$ cat src/rtl/snn_pkg.sv
`default_nettype none
// ============================================================================
//  Module   : snn_pkg
//  Purpose  : Shared constants and the AER event type used by the LIF array,
//             the spike AER encoder and the downstream spike router.
//  Contents : N_NEURONS, ADDR_W, TS_W, FIFO_DEPTH, aer_event_t,
//             lowest_set() priority encoder, is_onehot() helper.
//  Revision : 1.0  initial release
// ============================================================================
package snn_pkg;

    localparam int N_NEURONS  = 4;
    localparam int ADDR_W     = 2;
    localparam int TS_W       = 8;
    localparam int FIFO_DEPTH = 4;

    typedef struct packed {
        logic [TS_W-1:0]   ts;
        logic [ADDR_W-1:0] addr;
        logic              last;
    } aer_event_t;

    // Index of the lowest set bit; 0 when the vector is empty.
    // Scanning from the top down lets the lowest index win.
    function automatic logic [ADDR_W-1:0] lowest_set(input logic [N_NEURONS-1:0] v);
        logic [ADDR_W-1:0] idx;
        idx = '0;
        for (int i = N_NEURONS - 1; i >= 0; i--) begin
            if (v[i]) idx = ADDR_W'(i);
        end
        return idx;
    endfunction

    // True iff exactly one bit is set.
    function automatic logic is_onehot(input logic [N_NEURONS-1:0] v);
        return (v != '0) && ((v & (v - N_NEURONS'(1))) == '0);
    endfunction

endpackage
`default_nettype wire

$ cat src/rtl/spike_fifo.sv
`default_nettype none
// ============================================================================
//  Module   : spike_fifo
//  Purpose  : Synchronous FIFO holding timestamped spike vectors.
//  Ports    : clk, rst      clock / synchronous active-high reset
//             push_i        write wdata_i (caller guarantees room or pop)
//             pop_i         advance read pointer (caller guarantees !empty)
//             wdata_i       entry to write
//             rdata_o       head entry (combinational read of head slot)
//             full_o        registered, count == DEPTH
//             count_o       number of stored entries
//  Revision : 1.0  initial release
// ============================================================================
module spike_fifo #(
    parameter int WIDTH = 12,
    parameter int DEPTH = 4
) (
    input  logic                     clk,
    input  logic                     rst,
    input  logic                     push_i,
    input  logic                     pop_i,
    input  logic [WIDTH-1:0]         wdata_i,
    output logic [WIDTH-1:0]         rdata_o,
    output logic                     full_o,
    output logic [$clog2(DEPTH):0]   count_o
);

    localparam int PTR_W = $clog2(DEPTH);
    localparam int CNT_W = PTR_W + 1;

    logic [WIDTH-1:0] mem_q [DEPTH];
    logic [PTR_W-1:0] wr_ptr_q, rd_ptr_q;
    logic [CNT_W-1:0] count_q, count_d;
    logic             full_q;

    always_comb begin
        count_d = count_q;
        case ({push_i, pop_i})
            2'b10:   count_d = count_q + CNT_W'(1);
            2'b01:   count_d = count_q - CNT_W'(1);
            default: count_d = count_q;
        endcase
    end

    // Pointers wrap mod DEPTH for free because DEPTH is a power of two.
    always_ff @(posedge clk) begin
        if (rst) begin
            wr_ptr_q <= '0;
            rd_ptr_q <= '0;
            count_q  <= '0;
            full_q   <= 1'b0;
        end else begin
            if (push_i) wr_ptr_q <= wr_ptr_q + PTR_W'(1);
            if (pop_i)  rd_ptr_q <= rd_ptr_q + PTR_W'(1);
            count_q <= count_d;
            full_q  <= (count_d == CNT_W'(DEPTH));
        end
    end

    // Storage needs no reset: contents are only observed behind count_q.
    always_ff @(posedge clk) begin
        if (push_i) mem_q[wr_ptr_q] <= wdata_i;
    end

    assign rdata_o = mem_q[rd_ptr_q];
    assign full_o  = full_q;
    assign count_o = count_q;

endmodule
`default_nettype wire

$ cat src/rtl/spike_aer_encoder.sv
`default_nettype none
// ============================================================================
//  Module   : spike_aer_encoder
//  Purpose  : Timestamps the LIF spike vector, buffers it and serializes it
//             into AER events {ts, addr, last} on a valid/ready interface.
//  Ports    : clk, rst      clock / synchronous active-high reset
//             en            sample enable, also advances the timestamp
//             spike_in      spike vector, bit i = neuron i
//             ev_ready      downstream accepts event
//             ev_valid/ev_addr/ev_ts/ev_last   event output
//             fifo_full     buffer full (registered)
//             drop_cnt      saturating count of dropped vectors
//  Revision : 1.0  initial release
// ============================================================================
module spike_aer_encoder
    import snn_pkg::*;
(
    input  logic                 clk,
    input  logic                 rst,
    input  logic                 en,
    input  logic [N_NEURONS-1:0] spike_in,
    input  logic                 ev_ready,
    output logic                 ev_valid,
    output logic [ADDR_W-1:0]    ev_addr,
    output logic [TS_W-1:0]      ev_ts,
    output logic                 ev_last,
    output logic                 fifo_full,
    output logic [7:0]           drop_cnt
);

    localparam int FW = TS_W + N_NEURONS;

    logic [TS_W-1:0]         ts_q;
    logic [N_NEURONS-1:0]    p_q, p_d;
    logic [TS_W-1:0]         pts_q, pts_d;
    logic [7:0]              drop_q;

    logic [FW-1:0]           w_head;
    logic [$clog2(FIFO_DEPTH):0] w_count;
    logic                    w_full, w_empty;
    logic                    w_push_req, w_push, w_pop, w_drop, w_fire;
    aer_event_t              w_ev;

    // All outputs decode directly from registers (P, its ts) so they stay
    // stable until the event is fired.
    assign w_ev.ts   = pts_q;
    assign w_ev.addr = lowest_set(p_q);
    assign w_ev.last = is_onehot(p_q);

    assign ev_valid  = (p_q != '0);
    assign ev_addr   = w_ev.addr;
    assign ev_ts     = w_ev.ts;
    assign ev_last   = w_ev.last;
    assign fifo_full = w_full;
    assign drop_cnt  = drop_q;

    assign w_empty    = (w_count == '0);
    assign w_fire     = ev_valid & ev_ready;
    assign w_pop      = !w_empty && ((p_q == '0) || (w_fire && w_ev.last));
    assign w_push_req = en && (spike_in != '0);
    // A full buffer still accepts when the head leaves on the same edge.
    assign w_push     = w_push_req && (!w_full || w_pop);
    assign w_drop     = w_push_req && w_full && !w_pop;

    spike_fifo #(
        .WIDTH (FW),
        .DEPTH (FIFO_DEPTH)
    ) u_fifo (
        .clk     (clk),
        .rst     (rst),
        .push_i  (w_push),
        .pop_i   (w_pop),
        .wdata_i ({ts_q, spike_in}),
        .rdata_o (w_head),
        .full_o  (w_full),
        .count_o (w_count)
    );

    // Serializer next state: a pop reloads P directly so consecutive vectors
    // stream without a bubble; otherwise a fire clears the bit just sent.
    always_comb begin
        p_d   = p_q;
        pts_d = pts_q;
        if (w_pop) begin
            p_d   = w_head[N_NEURONS-1:0];
            pts_d = w_head[FW-1:N_NEURONS];
        end else if (w_fire) begin
            p_d = p_q & ~(N_NEURONS'(1) << w_ev.addr);
        end
    end

    always_ff @(posedge clk) begin
        if (rst) begin
            ts_q   <= '0;
            p_q    <= '0;
            pts_q  <= '0;
            drop_q <= '0;
        end else begin
            if (en) ts_q <= ts_q + TS_W'(1);
            p_q   <= p_d;
            pts_q <= pts_d;
            if (w_drop && (drop_q != 8'hFF)) drop_q <= drop_q + 8'd1;
        end
    end

endmodule
`default_nettype wire

$ cat config.mk
export PLATFORM = ihp-sg13g2
export DESIGN_NAME = spike_aer_encoder
export DESIGN_NICKNAME = d
export VERILOG_FILES = /design/src/rtl/snn_pkg.sv /design/src/rtl/spike_fifo.sv /design/src/rtl/spike_aer_encoder.sv
export SDC_FILE = /design/constraint.sdc
export NUM_CORES = 1
export LEC_CHECK = 0
export BUFFER_PORTS_ARGS = -buffer_cell sg13g2_buf_4
export CORE_ASPECT_RATIO = 1.1
export CORE_MARGIN = 24
export CORE_UTILIZATION = 50
export DETAILED_ROUTE_END_ITERATION = 7
export PLACE_DENSITY = 0.7
export SYNTH_ARGS = -nofsm -noshare
export SYNTH_HDL_FRONTEND = slang
export SYNTH_HIERARCHICAL = 1
export SYNTH_SLANG_ARGS = --single-unit
$ cat constraint.sdc
create_clock -name clk -period 4.2 [get_ports clk]
set_input_delay 0.63 -clock clk [delete_from_list [all_inputs] [get_ports clk]]
set_output_delay 0.63 -clock clk [all_outputs]
set_load 0.01 [all_outputs]
==> flow_metrics.env, run 1 <==
export IMPL_gp_congestion=0.483
export IMPL_cp_slowest_cell="a221oi_1"
export IMPL_ys_warn_count=4
export IMPL_yosysUniqueCellTypes=33
export IMPL_drv_slew=0
export IMPL_numCtsBuffers=17
export IMPL_synth_seq_area_share_pct=56.6
export IMPL_grt_overflow=0
export IMPL_synth_comb_area_leader="multiplexers"
export IMPL_pwr_share_comb_pct=22.5
export IMPL_crit_family="simple AND/OR/NAND/NOR gates"
export IMPL_fmax_mhz=430
export IMPL_worstHoldPathType="reg2reg"
export IMPL_layout_common_cells="dfrbpq_1, tiehi, mux2_1"
export IMPL_cts_resized_gates=0
export IMPL_start_kind="input pin"
export IMPL_drive_gt1_share_pct=10.8
export IMPL_numClockSinks=86
export IMPL_drc_errors=0
export IMPL_cts_tree="done"
export IMPL_worstSetupPathType="in2reg"
export IMPL_core_area_sq_um=14500
export IMPL_wl_metal4_um=98
export IMPL_multi_input_area_sq_um=2890
export IMPL_fin_crit_ps=2330
export IMPL_critical_path_cell_chain="buf_4 > nor2b_2 > a22oi_1 > a221oi_1 > nand2b_1 > and2_1 > inv_1 > nor3_2 > buf_1 > mux2_1"
export IMPL_num_antenna_cells=0
export IMPL_hold_violations=0
export IMPL_pwr_share_clk_pct=20.8
export IMPL_syn_inst=330
export IMPL_synth_main_ff_cell="dfrbpq_1"
export IMPL_synth_xor_area_share_pct=2.93
export IMPL_skew_ps=3.42
export IMPL_cts_buffer_depth=2
export IMPL_p_leak_uw=0.404
export IMPL_rows=33
export IMPL_power_density_nw_per_um2=278
export IMPL_root_buffer="buf_4"
export IMPL_clk_latency_ps=340
export IMPL_area_growth_synth_to_final_pct=17.9
export IMPL_die_area_sq_um=28900
export IMPL_drt_pre_antenna_iters=4
export IMPL_setup_viol=0
export IMPL_syn_area_sq_um=7440
export IMPL_register_area_sq_um=4210
export IMPL_ant_nets=0
export IMPL_post_cts_setup_buffers=0
export IMPL_crit_fanout=8
export IMPL_num_nets_final=471
export IMPL_die_h_um=176
export IMPL_via_per_inst=5.65
export IMPL_portBuffers=28
export IMPL_pwr_share_seq_pct=56.6
export IMPL_crit_buf_inv=3
export IMPL_slew_headroom_pct=82.4
export IMPL_ios=29
export IMPL_drv_fanout=1
export IMPL_worst_path_stages=10
export IMPL_synth_avg_cell_area_sq_um=22.5
export IMPL_htreeDepth=4
export IMPL_muxShareOfSynthArea_pct=19.1
export IMPL_fillers=739
export IMPL_whs_ps=308
export IMPL_nWellTaps=0
export IMPL_power_internal_uw=1910
export IMPL_clk_pin_slew_ps=30
export IMPL_grt_max_degree=17
export IMPL_grt_use_total_pct=5.83
export IMPL_wl_um=11600
export IMPL_cts_hold_buf=0
export IMPL_rsz0062_at_grt="false"
export IMPL_cp_arrival_ps=2540
export IMPL_synth_seq_cells=86
export IMPL_metal2Wirelength_um=6520
export IMPL_synth_compound_area_share_pct=4.41
export IMPL_ir_drop_v=0.00474
export IMPL_cp_data_required_time_ps=4420
export IMPL_place_hpwl_um=8720
export IMPL_crit_path_max_incr_delay_ps=330
export IMPL_p_sw_share_pct=21.6
export IMPL_violations="fanout limit"
export IMPL_die_x_um=164
export IMPL_post_route_period_util_pct=55.4
export IMPL_metal3_length_um=5010
export IMPL_tns_ps=0
export IMPL_wire_per_inst_um=24.7
export IMPL_min_path_cells=2
export IMPL_cp_end_kind="register"
export IMPL_initial_core_util_pct=51.4
export IMPL_vias=2661
export IMPL_grt_pass1_wl_um=18800
export IMPL_netSwitchingPower_uw=527
export IMPL_outcome="finished with violations"
export IMPL_drt_iter0_drc=94
export IMPL_antenna_found_initial=0
export IMPL_synthSimpleGateAreaFrac_pct=12.5
export IMPL_reg2regPathDepth=9
export IMPL_grt_pass1_vias=2852
export IMPL_maxCapViolations=0
export IMPL_tightest_slew_ps=441
==> final timing paths <==
kind,from,to,slack [ps]
min reg2reg,ev_ts[6],ev_ts[6],310
max reg2reg,p_q[1],u_fifo/mem_q[0][4],1980
min,ev_ts[6],ev_ts[6],310
max,ev_ready,u_fifo/mem_q[0][4],1870
==> Yosys cell counts, types with 8 or more instances <==
library cell / count / share of area (%)
nand2b_1: 12 / 1.5
dfrbpq_1: 86 / 57
a21oi_1: 17 / 2.1
xor2_1: 9 / 1.8
nand2_1: 17 / 1.7
nand3_1: 10 / 1.2
nor2b_1: 8 / 0.98
mux2_1: 53 / 13
inv_1: 8 / 0.59
nor2_1: 25 / 2.4
o21ai_1: 10 / 1.2
mux4_1: 12 / 6.1
==> registers in the layout, summed over array words and instances (netlist names), named ones only <==
register         flops
u_fifo/wr_ptr_q      2
u_fifo/rd_ptr_q      2
u_fifo/mem_q        48
u_fifo/count_o       3
u_fifo/full_o        1
ev_ts                8
ts_q                 8
drop_cnt             8
p_q                  4
==> stage by stage <==
stage	area, sq um	power (uW)	setup WS (ps)	util, %	std cells
global placement	8330	1920	1640	57.5	444
CTS	8770	2450	1880	60.5	471
finish	8770	2440	1870	60.5	471
detailed placement	8330	1940	1550	57.5	444
global route	8770	2550	1750	60.5	471
floorplan	8050	1850	2170	-	414
==> routing by layer <==
layer,share of wire (%),global-route usage (%)
Metal2,56,14.6
Metal4,0.84,0.0927
Metal5,0,0
Metal3,43,9.17
==> kinds of logic (layout without fill, tap and decap cells) <==
logic type / count (synthesis) / in the layout
muxes: 65 / 65
AOI/OAI and AO/OA: 34 / 34
other: 2 / 86
DFF: 86 / 86
and+or+nand+nor: 102 / 102
xor gates and xnor gates: 15 / 15
buffers and inverters: 26 / 83
==> worst register-to-register path, stage delays in order (launching register included) <==
cell	delay, ps
dfrbpq_1	250
nor2_2	130
nand2_1	90
a221oi_1	350
nand2b_1	150
and2_1	200
inv_1	90
nor3_2	300
buf_1	310
mux2_1	230
==> power groups by stage <==
stage / registers [uW] / clock network [uW] / logic, uW
after global placement: 1390 / 0 / 533
after detailed placement: 1400 / 0 / 548
after floorplan: 1360 / 0 / 491
final: 1380 / 508 / 550
after CTS: 1380 / 519 / 552
after global routing: 1400 / 549 / 603
==> area by class of cell <==
cell class | count | share of cell area, %
flip-flops and latches | 86 | 48.0
repair buffers | 48 | 6.29
clock inverters | 10 | 0.620
inverters | 8 | 0.496
multi-input cells | 216 | 33.0
clock buffers | 17 | 4.47
tie cells | 86 | 7.11
Note: power is estimated with default switching activity, not from simulation.
==> inputs of run 2 (changes only) <==
==> constraint.sdc (replaced) <==
create_clock -name clk -period 2.4 [get_ports clk]
set_input_delay 0.36 -clock clk [delete_from_list [all_inputs] [get_ports clk]]
set_output_delay 0.36 -clock clk [all_outputs]
set_load 0.01 [all_outputs]
==> run 2 against run 1 <==
Against the previous run:
- the run still ends with fanout limit unresolved
- die area did not move
- hold slack got worse by 120 ps
- flip-flop and latch count did not move
- critical path depth fell by 1
- non-clock buffer count rose by 1
- cell count rose by 0.21%
- clock skew fell by 0.55 ps
- sequential power rose by 75%
- combinational power rose by 75%
- register-to-register slack got worse by 1400 ps
- clock power rose by 73%
- highest routed layer unchanged
==> flow_metrics.env, run 2 (synthesis results as in run 1) <==
export IMPL_vias=2593
export IMPL_fillers=732
export IMPL_cts_buffer_depth=2
export IMPL_root_buffer="buf_4"
export IMPL_fin_area_sq_um=8800
export IMPL_die_x_um=164
export IMPL_grt_overflow=0
export IMPL_crit_fanout=8
export IMPL_fmax_mhz=561
export IMPL_min_path_cells=2
export IMPL_reg2regPathDepth=9
export IMPL_wire_per_inst_um=24.0
export IMPL_setup_viol=0
export IMPL_grt_max_degree=17
export IMPL_outcome="finished with violations"
export IMPL_drv_slew=0
export IMPL_cts_hold_buf=0
export IMPL_use_metal3_pct=8.72
export IMPL_htreeDepth=4
export IMPL_grtUsagemetal4_pct=0
export IMPL_p_leak_uw=0.406
export IMPL_drv_fanout=1
export IMPL_power_density_nw_per_um2=483
export IMPL_drive_gt1_share_pct=11.2
export IMPL_post_route_period_util_pct=74.3
export IMPL_start_kind="register"
export IMPL_grt_busiest_layer="Metal2"
export IMPL_cp_data_required_time_ps=2610
export IMPL_cp_end_kind="register"
export IMPL_slew_headroom_pct=81.9
export IMPL_area_growth_synth_to_final_pct=18.2
export IMPL_maxCapViolations=0
export IMPL_gp_congestion=0.481
export IMPL_die_area_sq_um=28900
export IMPL_ios=29
export IMPL_rows=33
export IMPL_worstSetupPathType="reg2reg"
export IMPL_regMostFlops="u_fifo/mem_q"
export IMPL_rsz0062_at_grt="false"
export IMPL_grt_use_metal2_pct=14.4
export IMPL_drt_iter0_drc=109
export IMPL_post_cts_setup_buffers=0
export IMPL_numCtsBuffers=17
export IMPL_num_nets_final=472
export IMPL_core_area_sq_um=14500
export IMPL_ir_drop_v=0.00431
export IMPL_skew_ps=2.87
export IMPL_drt_pre_antenna_iters=4
export IMPL_layout_common_cells="dfrbpq_1, tiehi, mux2_1"
export IMPL_place_hpwl_um=8570
export IMPL_largest_reg_flops=48
export IMPL_ff2ff_setup_slack_ps=620
export IMPL_violations="fanout limit"
export IMPL_worstHoldPathType="in2reg"
export IMPL_nWellTaps=0
export IMPL_fin_crit_ps=1780
export IMPL_die_h_um=176
export IMPL_cts_tree="done"
export IMPL_tightest_slew_ps=453
export IMPL_ant_nets=0
export IMPL_numClockSinks=86
export IMPL_cts_resized_gates=0
export IMPL_cp_arrival_ps=2000
export IMPL_initial_core_util_pct=51.4
export IMPL_clk_latency_ps=330
export IMPL_grt_use_total_pct=5.63
export IMPL_grt_pass1_wl_um=18400
export IMPL_wl_um=11300
export IMPL_drc_errors=0
export IMPL_hold_violations=0
export IMPL_portBuffers=28
export IMPL_tns_ps=0
export IMPL_dpl_cell_area_sq_um=8350
export IMPL_via_per_inst=5.49
export IMPL_clk_pin_slew_ps=30
export IMPL_num_antenna_cells=0
export IMPL_grt_pass1_vias=2792
export IMPL_antenna_found_initial=0
[run 2: final timing paths]
| kind | from | end |
|---|---|---|
| worst max register to register | p_q[1] | u_fifo/mem_q[1][5] |
| worst min-delay path | rst | p_q[0] |
| worst max-delay path | p_q[1] | u_fifo/mem_q[1][5] |
| worst min register to register | ev_ts[2] | ev_ts[2] |
[run 2: power breakdown]
group | total [uW] | internal [uW] | switching (uW)
Clock | 879 | 515 | 364
Combinational | 964 | 560 | 403
Sequential | 2410 | 2280 | 133
Total | 4250 | 3350 | 901
[run 2: metal layers]
| metal | vias up | routed length (um) |
|---|---|---|
| Metal1 | 1437 | - |
| Metal2 | 1139 | 6460 |
| Metal3 | 17 | 4790 |
| Metal4 | 0 | 71 |
| Metal5 | - | 0 |
[run 2: critical path: stages (launching register included)]
cell      delay, ps
dfrbpq_1        260
nor2_2          120
nand2_1          90
a221oi_1        180
nand2b_1        110
and2_1          190
nand2_1         130
nor2_2          200
buf_2           190
mux2_1          190
[run 2: through the flow]
step,util [%],total power [uW],hold slack (ps),std cells,worst slack [ps]
floorplan,-,3230,299,414,637
global placement,57.6,3380,299,445,506
detailed placement,57.6,3400,303,445,463
CTS,60.7,4290,173,472,629
global route,60.7,4450,156,472,485
finish,60.7,4250,183,472,616
[run 2: cell type report]
type | count | area, sq um | share of cell area (%)
inverters | 8 | 43.5 | 0.495
repair buffers | 49 | 577 | 6.56
multi-input cells | 216 | 2890 | 32.9
flip-flops and latches | 86 | 4210 | 47.9
tie cells | 86 | 624 | 7.09
clock inverters | 10 | 54.4 | 0.619
clock buffers | 17 | 392 | 4.45
==> inputs of run 3 (changes only) <==
==> constraint.sdc (replaced) <==
create_clock -name clk -period 1.85 [get_ports clk]
set_input_delay 0.2775 -clock clk [delete_from_list [all_inputs] [get_ports clk]]
set_output_delay 0.2775 -clock clk [all_outputs]
set_load 0.01 [all_outputs]
==> run 3 against run 2 <==
Against the previous run:
- the run still ends with fanout limit unresolved
- sequential power up 30%
- clock skew up 2.4 ps
- first-iteration DRC count down 1.8%
- count of clock-buffer cells in the layout unchanged
- design area up 0.58%
- highest routed layer unchanged
- hold slack worse by 91 ps
- critical path type unchanged
- non-clock buffer count up 5
- register-to-register slack worse by 430 ps
- clock power up 31%
- routed wire length up 1.5%
==> flow_metrics.env, run 3 (synthesis results as in run 1) <==
export IMPL_worstHoldPathType="in2reg"
export IMPL_htreeDepth=4
export IMPL_post_route_period_util_pct=89.8
export IMPL_num_antenna_cells=0
export IMPL_start_kind="register"
export IMPL_gp_congestion=0.483
export IMPL_slew_headroom_pct=84.8
export IMPL_grt_pass1_wl_um=19100
export IMPL_clk_latency_ps=340
export IMPL_initial_core_util_pct=51.4
export IMPL_ir_drop_v=0.00574
export IMPL_numCtsBuffers=17
export IMPL_outcome="finished with violations"
export IMPL_rows=33
export IMPL_drt_iter0_drc=107
export IMPL_crit_path_max_incr_delay_ps=250
export IMPL_largest_reg_flops=48
export IMPL_rr_startpoint="p_q[1]"
export IMPL_post_cts_setup_buffers=0
export IMPL_min_path_cells=2
export IMPL_drive_gt1_share_pct=12.2
export IMPL_die_x_um=164
export IMPL_pwr_share_comb_pct=22.7
export IMPL_portBuffers=28
export IMPL_p_sw_share_pct=21.4
export IMPL_core_area_sq_um=14500
export IMPL_regMostFlops="u_fifo/mem_q"
export IMPL_metal2Wirelength_um=6400
export IMPL_pwr_share_clk_pct=20.7
export IMPL_nWellTaps=0
export IMPL_ios=29
export IMPL_cts_tree="done"
export IMPL_crit_family="buffers and inverters"
export IMPL_cts_resized_gates=0
export IMPL_cp_arrival_ps=1880
export IMPL_drc_errors=0
export IMPL_root_buffer="buf_4"
export IMPL_pwr_share_seq_pct=56.6
export IMPL_worst_path_stages=9
export IMPL_power_internal_uw=4360
export IMPL_num_nets_final=477
export IMPL_drt_pre_antenna_iters=4
export IMPL_cp_end_kind="register"
export IMPL_netSwitchingPower_uw=1180
export IMPL_tns_ps=0
export IMPL_ant_nets=0
export IMPL_cts_hold_buf=0
export IMPL_die_area_sq_um=28900
export IMPL_grt_overflow=0
export IMPL_cts_buffer_depth=2
export IMPL_drv_fanout=1
export IMPL_maxCapViolations=0
export IMPL_grt_use_total_pct=5.86
export IMPL_fin_crit_ps=1660
export IMPL_startpoint="p_q[1]"
export IMPL_total_power_uw=5550
export IMPL_antenna_found_initial=0
export IMPL_hold_start="rst"
export IMPL_r2r_end="u_fifo/count_o[1]"
export IMPL_crit_buf_inv=4
export IMPL_rsz0062_at_grt="false"
export IMPL_area_growth_synth_to_final_pct=18.9
export IMPL_power_density_nw_per_um2=627
export IMPL_vias=2690
export IMPL_hold_violations=0
export IMPL_layout_common_cells="dfrbpq_1, tiehi, mux2_1"
export IMPL_fmax_mhz=602
export IMPL_wl_metal4_um=101
export IMPL_metal3_length_um=4990
export IMPL_ff2ff_setup_slack_ps=190
export IMPL_reg2regPathDepth=9
export IMPL_violations="fanout limit"
export IMPL_clk_pin_slew_ps=30
export IMPL_place_hpwl_um=8700
export IMPL_crit_top_cell="buf_1"
export IMPL_grt_max_degree=17
export IMPL_cp_data_required_time_ps=2070
export IMPL_setup_viol=0
export IMPL_drv_slew=0
export IMPL_die_h_um=176
export IMPL_via_per_inst=5.64
export IMPL_worstSetupPathType="reg2reg"
export IMPL_cp_slowest_cell="dfrbpq_1"
export IMPL_p_leak_uw=0.401
export IMPL_skew_ps=5.27
export IMPL_wl_um=11500
export IMPL_wire_per_inst_um=24.1
export IMPL_grt_pass1_vias=2940
export IMPL_tightest_slew_ps=380
export IMPL_crit_fanout=8
export IMPL_min_to="p_q[0]"
export IMPL_dr_max_layer_used="Metal4"
export IMPL_numClockSinks=86
export IMPL_critical_path_cell_chain="nor2_2 > nand2_1 > a221oi_1 > buf_1 > buf_1 > buf_1 > inv_1 > mux2_1 > mux2_1"
[run 3: cell types whose count changed in the layout (fill, tap and decap cells not counted), sizes merged]
cell | previous run | this run
buf | 66 | 71
[run 3: worst register-to-register path: cells and delay by family (launching register included)]
family,cells,stage delay [ps]
multiplexers,2,300
flip-flops,1,250
AO/OA/AOI/OAI,1,190
buffers and inverters,4,590
AND/OR/NAND/NOR,2,200
[run 3: worst max-delay path by stage]
stage,end
global route,u_fifo/count_o[1]
finish,u_fifo/count_o[1]
CTS,u_fifo/count_o[1]
global placement,u_fifo/count_o[1]
floorplan,u_fifo/mem_q[0][8]
detailed placement,u_fifo/count_o[1]
[run 3: metrics by stage]
step                      setup slack (ps)  cells  utilization [%]  area, sq um  hold WS, ps
after floorplan                        170    414                -         8050          299
after global placement                 121    450             58.0         8400          301
after detailed placement              81.8    450             58.0         8400          308
after CTS                              181    477             61.1         8850         79.3
after global routing                  11.8    477             61.1         8850         51.3
final                                  189    477             61.1         8850         91.8
[run 3: metal layers]
metal   up-vias  global-route usage, %
Metal1     1452                      -
Metal2     1213                   14.9
Metal3       25                   9.15
Metal4        0                      0
Metal5        -                      0
[run 3: layout make-up]
type,instances,area [sq um]
clock buffers,17,392
clock inverters,10,54.4
fillers,725,5640
inverters,8,43.5
multi-input cells,216,2890
flip-flops and latches,86,4210
tie cells,86,624
repair buffers,54,628
[run 3: power groups by stage]
stage | clock network [uW] | registers [uW] | logic (uW)
after floorplan | 0 | 3080 | 1120
after global placement | 0 | 3160 | 1240
after detailed placement | 0 | 3170 | 1260
after CTS | 1180 | 3140 | 1270
after global routing | 1250 | 3180 | 1380
final | 1150 | 3140 | 1260
